--- config.mk ---
export PLATFORM = ihp-sg13g2
export DESIGN_NAME = fetch_sequencer
export DESIGN_NICKNAME = d
export VERILOG_FILES = /design/src/rtl/cpu_pkg.sv /design/src/rtl/instr_decoder.sv /design/src/rtl/fetch_sequencer.sv
export SDC_FILE = /design/constraint.sdc
export NUM_CORES = 1
export LEC_CHECK = 0
export BUFFER_PORTS_ARGS = -buffer_cell sg13g2_buf_2
export CAP_MARGIN = 20
export CELL_PAD_IN_SITES_DETAIL_PLACEMENT = 1
export CELL_PAD_IN_SITES_GLOBAL_PLACEMENT = 1
export CORE_MARGIN = 20
export CORE_UTILIZATION = 45
export DETAILED_ROUTE_END_ITERATION = 16
export PLACE_DENSITY = 0.92
export SETUP_SLACK_MARGIN = 0.05
export SYNTH_ARGS = -nofsm -noshare
export SYNTH_HDL_FRONTEND = slang
export SYNTH_SLANG_ARGS = --single-unit
--- constraint.sdc ---
create_clock -name clk -period 2.18 [get_ports clk]
set_input_delay 0.218 -clock clk [delete_from_list [all_inputs] [get_ports clk]]
set_output_delay 0.218 -clock clk [all_outputs]
set_load 0.005 [all_outputs]
--- src/rtl/cpu_pkg.sv ---
// ============================================================================
// Module  : cpu_pkg
// Purpose : Shared opcode, sequencer-state and write-select types for the CPU.
// Rev     : 1.0 - initial release
// ============================================================================
`default_nettype none

package cpu_pkg;

    localparam int INSTR_BYTES = 2;

    typedef enum logic [3:0] {
        OP_NOP = 4'h0,
        OP_LDI = 4'h1,
        OP_LD  = 4'h2,
        OP_ST  = 4'h3,
        OP_JMP = 4'h4,
        OP_ALU = 4'h8,
        OP_HLT = 4'hF
    } op_e;

    typedef enum logic [2:0] {
        S_FETCH  = 3'd0,
        S_DECODE = 3'd1,
        S_EXEC   = 3'd2,
        S_MEM    = 3'd3,
        S_WB     = 3'd4,
        S_HALT   = 3'd5
    } seq_state_e;

    typedef enum logic [1:0] {
        WSEL_IMM = 2'd0,
        WSEL_MEM = 2'd1,
        WSEL_ALU = 2'd2
    } wsel_e;

    function automatic logic op_is_legal(input logic [3:0] op);
        case (op)
            4'h0, 4'h1, 4'h2, 4'h3, 4'h4, 4'h8, 4'hF: op_is_legal = 1'b1;
            default:                                 op_is_legal = 1'b0;
        endcase
    endfunction

endpackage

`default_nettype wire

--- src/rtl/instr_decoder.sv ---
// ============================================================================
// Module  : instr_decoder
// Purpose : Combinational split of the 16-bit IR into op class and fields.
//           Optional ILLEGAL_TRAP_EN exposes the illegal-opcode flag.
// Rev     : 1.0 - initial release
// ============================================================================
`default_nettype none

module instr_decoder
    import cpu_pkg::*;
(
    input  logic [15:0] i_ir,
    output op_e         o_op,
    output logic [3:0]  o_r,
    output logic [3:0]  o_rb,
    output logic [3:0]  o_rdst,
    output logic [7:0]  o_imm
`ifdef ILLEGAL_TRAP_EN
    ,
    output logic        o_illegal
`endif
);

    logic w_legal;

    assign w_legal = op_is_legal(i_ir[15:12]);
    // Unknown opcodes collapse to NOP so the sequencer never sees them.
    assign o_op    = w_legal ? op_e'(i_ir[15:12]) : OP_NOP;
    assign o_r     = i_ir[11:8];
    assign o_imm   = i_ir[7:0];
    assign o_rb    = i_ir[7:4];
    assign o_rdst  = i_ir[3:0];

`ifdef ILLEGAL_TRAP_EN
    assign o_illegal = ~w_legal;
`endif

endmodule

`default_nettype wire

--- src/rtl/fetch_sequencer.sv ---
// ============================================================================
// Module  : fetch_sequencer
// Purpose : Multi-cycle fetch/decode/execute control sequencer for the 8-bit
//           CPU. Optional ILLEGAL_TRAP_EN halts on illegal ops (sticky flag).
// Rev     : 1.0 - initial release
// ============================================================================
`default_nettype none

module fetch_sequencer
    import cpu_pkg::*;
#(
    parameter logic [7:0] RESET_PC = 8'h00,
    parameter int         PC_STEP  = INSTR_BYTES
) (
    input  logic       clk,
    input  logic       reset,
    input  logic [7:0] rom_data1,
    input  logic [7:0] rom_data2,
    input  logic       mem_ready,
    output logic [7:0] rom_address,
    output logic [7:0] opcode1,
    output logic [7:0] opcode2,
    output logic       reg_we,
    output logic [3:0] reg_waddr,
    output logic [1:0] reg_wsel,
    output logic       alu_en,
    output logic [3:0] alu_ra,
    output logic [3:0] alu_rb,
    output logic       mem_re,
    output logic       mem_we,
    output logic [7:0] mem_addr,
    output logic       instr_done,
    output logic       halted
`ifdef ILLEGAL_TRAP_EN
    ,
    output logic       illegal
`endif
);

    seq_state_e r_state, w_state_nxt;
    logic [7:0]  r_pc, w_pc_nxt;
    logic [15:0] r_ir, w_ir_nxt;
    logic        r_reg_we, w_reg_we;
    logic [3:0]  r_reg_waddr, w_reg_waddr;
    wsel_e       r_reg_wsel, w_reg_wsel;
    logic        r_alu_en, w_alu_en;
    logic [3:0]  r_alu_ra, w_alu_ra;
    logic [3:0]  r_alu_rb, w_alu_rb;
    logic        r_mem_re, w_mem_re;
    logic        r_mem_we, w_mem_we;
    logic [7:0]  r_mem_addr, w_mem_addr;
    logic        r_halted, w_halted;
    logic        w_done;

    op_e        w_op;
    logic [3:0] w_r, w_rb, w_rdst;
    logic [7:0] w_imm;

`ifdef ILLEGAL_TRAP_EN
    logic w_illegal, w_illegal_set, r_illegal;
`endif

    instr_decoder u_dec (
        .i_ir      (r_ir),
        .o_op      (w_op),
        .o_r       (w_r),
        .o_rb      (w_rb),
        .o_rdst    (w_rdst),
        .o_imm     (w_imm)
`ifdef ILLEGAL_TRAP_EN
        ,
        .o_illegal (w_illegal)
`endif
    );

    // Strobe registers are loaded with the values of the state being entered.
    always_comb begin
        w_state_nxt = r_state;
        w_pc_nxt    = r_pc;
        w_ir_nxt    = r_ir;
        w_reg_we    = 1'b0;
        w_reg_waddr = 4'h0;
        w_reg_wsel  = WSEL_IMM;
        w_alu_en    = 1'b0;
        w_alu_ra    = 4'h0;
        w_alu_rb    = 4'h0;
        w_mem_re    = 1'b0;
        w_mem_we    = 1'b0;
        w_mem_addr  = 8'h00;
        w_halted    = 1'b0;
        w_done      = 1'b0;
`ifdef ILLEGAL_TRAP_EN
        w_illegal_set = 1'b0;
`endif
        case (r_state)
            S_FETCH: begin
                w_ir_nxt    = {rom_data1, rom_data2};
                w_pc_nxt    = r_pc + 8'(PC_STEP);
                w_state_nxt = S_DECODE;
            end
            S_DECODE: begin
                case (w_op)
                    OP_LDI: begin
                        w_state_nxt = S_WB;
                        w_reg_we    = 1'b1;
                        w_reg_waddr = w_r;
                        w_reg_wsel  = WSEL_IMM;
                    end
                    OP_LD: begin
                        w_state_nxt = S_MEM;
                        w_mem_re    = 1'b1;
                        w_mem_addr  = w_imm;
                    end
                    OP_ST: begin
                        w_state_nxt = S_MEM;
                        w_mem_we    = 1'b1;
                        w_mem_addr  = w_imm;
                        w_reg_waddr = w_r;
                    end
                    OP_ALU: begin
                        w_state_nxt = S_EXEC;
                        w_alu_en    = 1'b1;
                        w_alu_ra    = w_r;
                        w_alu_rb    = w_rb;
                    end
                    OP_JMP: begin
                        w_state_nxt = S_FETCH;
                        w_pc_nxt    = w_imm;
                        w_done      = 1'b1;
                    end
                    OP_HLT: begin
                        w_state_nxt = S_HALT;
                        w_halted    = 1'b1;
                    end
                    default: begin
`ifdef ILLEGAL_TRAP_EN
                        if (w_illegal) begin
                            w_state_nxt   = S_HALT;
                            w_halted      = 1'b1;
                            w_illegal_set = 1'b1;
                        end else
`endif
                        begin
                            w_state_nxt = S_FETCH;
                            w_done      = 1'b1;
                        end
                    end
                endcase
            end
            S_EXEC: begin
                w_state_nxt = S_WB;
                w_reg_we    = 1'b1;
                w_reg_waddr = w_rdst;
                w_reg_wsel  = WSEL_ALU;
            end
            S_MEM: begin
                if (mem_ready && (w_op == OP_LD)) begin
                    w_state_nxt = S_WB;
                    w_reg_we    = 1'b1;
                    w_reg_waddr = w_r;
                    w_reg_wsel  = WSEL_MEM;
                end else if (mem_ready) begin
                    w_state_nxt = S_FETCH;
                    w_done      = 1'b1;
                end else begin
                    w_mem_re    = (w_op == OP_LD);
                    w_mem_we    = (w_op == OP_ST);
                    w_mem_addr  = w_imm;
                    w_reg_waddr = (w_op == OP_ST) ? w_r : 4'h0;
                end
            end
            S_WB: begin
                w_state_nxt = S_FETCH;
                w_done      = 1'b1;
            end
            S_HALT: begin
                w_halted = 1'b1;
            end
            default: begin
                w_state_nxt = S_FETCH;
            end
        endcase
    end

    always_ff @(posedge clk or negedge reset) begin
        if (!reset) begin
            r_state     <= S_FETCH;
            r_pc        <= RESET_PC;
            r_ir        <= 16'h0000;
            r_reg_we    <= 1'b0;
            r_reg_waddr <= 4'h0;
            r_reg_wsel  <= WSEL_IMM;
            r_alu_en    <= 1'b0;
            r_alu_ra    <= 4'h0;
            r_alu_rb    <= 4'h0;
            r_mem_re    <= 1'b0;
            r_mem_we    <= 1'b0;
            r_mem_addr  <= 8'h00;
            r_halted    <= 1'b0;
        end else begin
            r_state     <= w_state_nxt;
            r_pc        <= w_pc_nxt;
            r_ir        <= w_ir_nxt;
            r_reg_we    <= w_reg_we;
            r_reg_waddr <= w_reg_waddr;
            r_reg_wsel  <= w_reg_wsel;
            r_alu_en    <= w_alu_en;
            r_alu_ra    <= w_alu_ra;
            r_alu_rb    <= w_alu_rb;
            r_mem_re    <= w_mem_re;
            r_mem_we    <= w_mem_we;
            r_mem_addr  <= w_mem_addr;
            r_halted    <= w_halted;
        end
    end

`ifdef ILLEGAL_TRAP_EN
    always_ff @(posedge clk or negedge reset) begin
        if (!reset) begin
            r_illegal <= 1'b0;
        end else begin
            r_illegal <= r_illegal | w_illegal_set;
        end
    end
    assign illegal = r_illegal;
`endif

    assign rom_address = r_pc;
    assign opcode1     = r_ir[15:8];
    assign opcode2     = r_ir[7:0];
    assign reg_we      = r_reg_we;
    assign reg_waddr   = r_reg_waddr;
    assign reg_wsel    = r_reg_wsel;
    assign alu_en      = r_alu_en;
    assign alu_ra      = r_alu_ra;
    assign alu_rb      = r_alu_rb;
    assign mem_re      = r_mem_re;
    assign mem_we      = r_mem_we;
    assign mem_addr    = r_mem_addr;
    assign halted      = r_halted;
    // Completion depends on mem_ready in MEM, so it cannot be pre-registered.
    assign instr_done  = w_done;

endmodule

`default_nettype wire

=== Word-level counts from Yosys, hierarchy flattened ===
Index checks and enable logic that the tools add are counted.
Widths: inputs -> output; s select.

* Flip-flop bits (word level): 54
* Output and inout bits: 52

* Add/sub/neg operators: 1
* Equality and inequality tests: 19
* Mux-type cells: 42
* Bitwise gates (word level): 1
* Reductions and logical operators: 10

{| class="wikitable"
|+ Operators by type and width
! cell !! number
|-
| $mux 4 || 9
|-
| $mux 8 || 4
|-
| $pmux 8 s2 || 2
|-
| $eq 4x2->1 const B || 4
|-
| $eq 4x4->1 const B || 4
|-
| $mux 1 || 16
|-
| $pmux 3 s5 || 1
|-
| $pmux 3 s4 || 1
|-
| $pmux 4 s3 || 1
|-
| $add 8x2->8 const B || 1
|-
| $eq 4x1->1 const B || 2
|-
| $eq 4x3->1 const B || 2
|-
| $reduce_or 7->1 || 1
|-
| $eq 3x2->1 const B || 2
|-
| $eq 3x3->1 const B || 2
|-
| $mux 3 || 2
|-
| $pmux 1 s2 || 3
|-
| $pmux 1 s3 || 2
|-
| $reduce_or 5->1 || 1
|-
| $logic_not 4->1 || 1
|-
| $pmux 2 s2 || 1
|-
| $reduce_and 2->1 || 2
|-
| $reduce_or 2->1 || 2
|-
| $eq 3x1->1 const B || 1
|-
| other kinds (6) || 6
|}

=== Longest topological paths before layout ===
* Depth after elaboration: 9
* Mapped depth: 6
* Mapped depth without buffers: 4

=== Modules after synthesis ===
Synthesis repeated with hierarchy kept, for this count alone.

* Cells, all modules: 233
* Area total of the unflattened synthesis: 4517.5 um^2

{| class="wikitable"
|+ Modules (own cells, without submodules)
! module !! times used !! cells an instance !! area an instance (um^2) !! seq. area each (um^2)
|-
| fetch_sequencer || 1 || 203 || 4267.1 || 2645.4
|-
| instr_decoder || 1 || 30 || 250.4 || 0.0
|}

=== Least setup slack after synthesis ===
No wires, ideal clock.

* Path type: register to register
* Start: register r_ir[14]
* End: register r_pc[0], in the netlist rom_address[0]
* Arrival: 0.861 ns
* Required time: 2.062 ns
* Setup slack: 1.201 ns
* Cell stages (with the launch flop): 7
* Clock period less this slack: 0.979 ns
* Cells stage by stage: dfrbpq_1 > buf_2 > nor2b_2 > and2_1 > buf_2 > nand2b_1 > mux2_1

* Word-level cells in the longest chain between the ends: 7
* Elaborated cells on any way between the ends: 13

{| class="wikitable"
|+ RTL lines
! element !! line !! text
|-
| start, declared || fetch_sequencer.sv:42 || <nowiki>logic [15:0] r_ir, w_ir_nxt;</nowiki>
|-
| start signal, assigned || fetch_sequencer.sv:203 || <nowiki>r_ir <= w_ir_nxt;</nowiki>
|-
| $eq 4x1->1, or another cell as far along || cpu_pkg.sv:38 || <nowiki>case (op)</nowiki>
|-
| $reduce_or 7->1 || cpu_pkg.sv:38 ||
|-
| $mux 1 || cpu_pkg.sv:38 ||
|-
| $mux 4 (*) || instr_decoder.sv:28 || <nowiki>assign o_op = w_legal ? op_e'(i_ir[15:12]) : OP_NOP;</nowiki>
|-
| $eq 4x3->1 (*) || fetch_sequencer.sv:102 || <nowiki>case (w_op)</nowiki>
|-
| $ne 2x1->1 (no line) (*) || - ||
|-
| $reduce_and 2->1 (no line) (*) || - ||
|-
| end signal, assigned || fetch_sequencer.sv:202 || <nowiki>r_pc <= w_pc_nxt;</nowiki>
|-
| end, declared || fetch_sequencer.sv:41 || <nowiki>logic [7:0] r_pc, w_pc_nxt;</nowiki>
|}

Every way passes the cells marked *; elsewhere a longest branch is shown, timed or not.
A chain may end at the register's enable or synchronous reset.

=== Worst setup path in the final report ===
* Start: register r_state[0]
* End: output instr_done

* Word-level cells in the longest chain between the ends: 2
* Elaborated cells on any way between the ends: 4

{| class="wikitable"
|+ RTL lines
! element !! line !! text
|-
| start, declared || fetch_sequencer.sv:40 || <nowiki>seq_state_e r_state, w_state_nxt;</nowiki>
|-
| start signal, assigned || fetch_sequencer.sv:201 || <nowiki>r_state <= w_state_nxt;</nowiki>
|-
| $eq 3x3->1, or another cell as far along || fetch_sequencer.sv:95 || <nowiki>case (r_state)</nowiki>
|-
| $pmux 1 s3 (*) || fetch_sequencer.sv:95 ||
|-
| end, declared || fetch_sequencer.sv:32 || <nowiki>output logic instr_done,</nowiki>
|}

Marked as above.

==> impl_metrics.tcl <==
set metrics [dict create \
    fp.dieH_um 138.3 \
    fin_nets 337 \
    rsz0062_at_grt "no" \
    regToRegSetupSlack_ns 0.85 \
    synth_xor_area_share_pct 0.3339 \
    drv_fanout 0 \
    diodes 0 \
    cts_setup_buffers 0 \
    nFillCells 622 \
    synth_compound_area_share_pct 10.64 \
    crit_path_end_kind "primary output" \
    clk_latency_ns 0.23 \
    worstSetupStartpointType "flop" \
    period_needed_ns 1.488 \
    worst_pin_slew_ns 0.2762 \
    path_class "flop to primary output" \
    via_count 1968 \
    p_per_area_mw_per_mm2 687.5 \
    clkTransAtPathRegs_ns 0.05 \
    cts_tree "done" \
    taps 0 \
    stdcell_count 318 \
    cts_sinks 54 \
    dp.cells 307 \
    grt_max_degree 9 \
    max-slew-margin-rel_pct 88.99 \
    yosysSeqAreaShare_pct 60.85 \
    timing.final.crit_share_pct 68.27 \
    yosys_most_used_dff "dfrbpq_1" \
    cp.required_ns 1.96 \
    dpl.hpwl_mm 7.387 \
    grt_pass1_wl_mm 14.54 \
    tns_ns 0 \
    avgSynthCellArea_um2 19.24 \
    dr.first_iter.drc_count 133 \
    overflow 0 \
    cp_max_fo 8 \
    routedWlPerCell_um 29.09 \
    coreArea_mm2 0.009253 \
    routabilityCongestion 0.5174 \
    timing.fmax_ghz 0.6719 \
    setup_viol 0 \
    cts_buffer_depth 2 \
    finalHoldViolations 0 \
    max-cap-violations 0 \
    h-tree-depth 3 \
    post_cts_resized 0 \
    drt-total-wl_mm 9.252 \
    num_rows 25 \
    antenna_found_initial 0 \
    synth-simple-area-share_pct 19.57 \
    numCtsBuffers 9 \
    p_leak_nw 247.6 \
    fp.dieW_um 138.3 \
    postCtsHoldBufs 0 \
    syn_inst 226 \
    start_util_pct 46.98 \
    fin_ws_ns 0.6917 \
    io_buffer_count 70 \
    drv_slew 0 \
    yosys_warnings 1 \
    muxShareOfSynthArea_pct 3.756 \
    hold_path.class "input pin to flop" \
    status "finished, final reports clean" \
    cts_root_buffer "buf_4" \
    syn_area_mm2 0.004347 \
    power_w 0.003557 \
    io_pins 71 \
    critPathArrivalTime_ns 1.27 \
    ant_nets 0 \
    gr-usage-all-layers_pct 6.873 \
    drive_above_1_share_pct 27.04 \
    synth_seq_cells 54 \
    drcViolationCount 0 \
    irDropWorstVdd_mv 5.624 \
    post_drt_via_cell_ratio 6.189 \
    dr.pass1.iters 4 \
    grt_pass1_vias 2099 \
    synth_comb_area_leader "simple AND/OR/NAND/NOR gates" \
    dieArea_mm2 0.01912 \
    pre_cts_ws_ns 0.8873 \
    area_growth_pct 19.03 \
    ys_types 31 \
    synth_fp_nets 245 \
    clock_skew_ns 0.007481 \
]
worst paths after layout:
kind | cells after the start | startpoint | to
min in group asynchronous | 1 | reset | r_state[0]
hold / removal | 3 | rom_data2[6] | r_ir[6]
max in group asynchronous | 4 | reset | alu_ra[2]
setup reg to reg | 6 | r_ir[14] | rom_address[4]
setup / recovery | 6 | r_state[0] | instr_done
hold reg to reg | 1 | r_ir[6] | mem_addr[6]
per-stage QoR:
stage / util [%] / area (um^2) / hold slack (ns)
after floorplan: - / 4347 / 0.2730
after global placement: 54.39 / 5033 / 0.2743
after detailed placement: 54.39 / 5033 / 0.2832
after CTS: 55.92 / 5175 / 0.1362
after global routing: 55.92 / 5175 / 0.1260
final: 55.92 / 5175 / 0.1515
state kept, by name, indices dropped and copies added (netlist names):
register and flops:
r_ir 16, r_state 3, alu_ra 4, halted 1, reg_wsel 2, rom_address 8
alu_rb 4, mem_re 1, reg_we 1, mem_addr 8, reg_waddr 4, alu_en 1
mem_we 1
routing by layer:
layer   track usage (%)  routed length (um)
Metal5                0                   0
Metal4                0                 181
Metal3            10.32                4047
Metal2            18.17                5023
critical path, stage by stage (launching register included):
cell	delay (ns)
dfrbpq_1	0.26
buf_1	0.21
inv_1	0.15
nor3_1	0.17
a22oi_1	0.11
nand2b_1	0.06
buf_2	0.08
power by group:
part / total (W) / internal [W] / switching, W
logic: 0.00121 / 0.000549 / 0.000657
clock network: 0.000350 / 0.000155 / 0.000195
registers: 0.00200 / 0.00181 / 0.000188
total: 0.00356 / 0.00252 / 0.00104
cell usage after synthesis, types with 2 or more instances:
cell	number	area, um^2
nor2b_1	4	36.29
nor2_1	5	36.29
inv_1	16	87.09
mux2_1	9	163.3
o21ai_1	20	181.4
or2_1	6	54.43
dfrbpq_1	54	2645
nand2b_1	7	63.50
and2_1	19	172.4
buf_2	3	27.22
a221oi_1	6	87.09
a21oi_1	9	81.65
nor3_1	4	36.29
nor2_2	2	21.77
nand3b_1	2	25.40
nand3_1	8	72.58
nand2_1	12	87.09
a21o_1	6	76.20
and4_1	2	29.03
a22oi_1	2	21.70
nand4_1	13	141.5
buf_1	8	58.06
cell families (layout without fill, tap and decap cells):
group | after synthesis | after routing
AND/OR/NAND/NOR | 89 | 89
flip-flops | 54 | 54
AO/OA/AOI/OAI | 44 | 44
buffers and inverters | 29 | 121
multiplexers | 9 | 9
XOR/XNOR | 1 | 1
area by class of cell:
| class | count | area, um^2 | share of cell area [%] |
|---|---|---|---|
| sequential | 54 | 2645 | 51.12 |
| clock buffer | 9 | 130.6 | 2.525 |
| multi-input combinational | 143 | 1491 | 28.82 |
| inverter | 16 | 87.09 | 1.683 |
| clock inverter | 2 | 10.89 | 0.2104 |
| timing repair buffer | 94 | 809.2 | 15.64 |
placed cells by master (no fill, tap or decap), drive strengths merged, types with 5 or more instances in the layout:
cell / synthesis / layout
nor2b: 5 / 5
nand2: 13 / 13
or2: 6 / 6
o21ai: 20 / 20
dfrbpq: 54 / 54
mux2: 9 / 9
nor3: 5 / 5
inv: 16 / 18
nand3: 8 / 8
a221oi: 6 / 6
nand2b: 7 / 7
a21oi: 10 / 10
buf: 13 / 103
nand4: 13 / 13
nor2: 7 / 7
and2: 19 / 19
a21o: 6 / 6
Note: power is estimated with default switching activity, not from simulation.
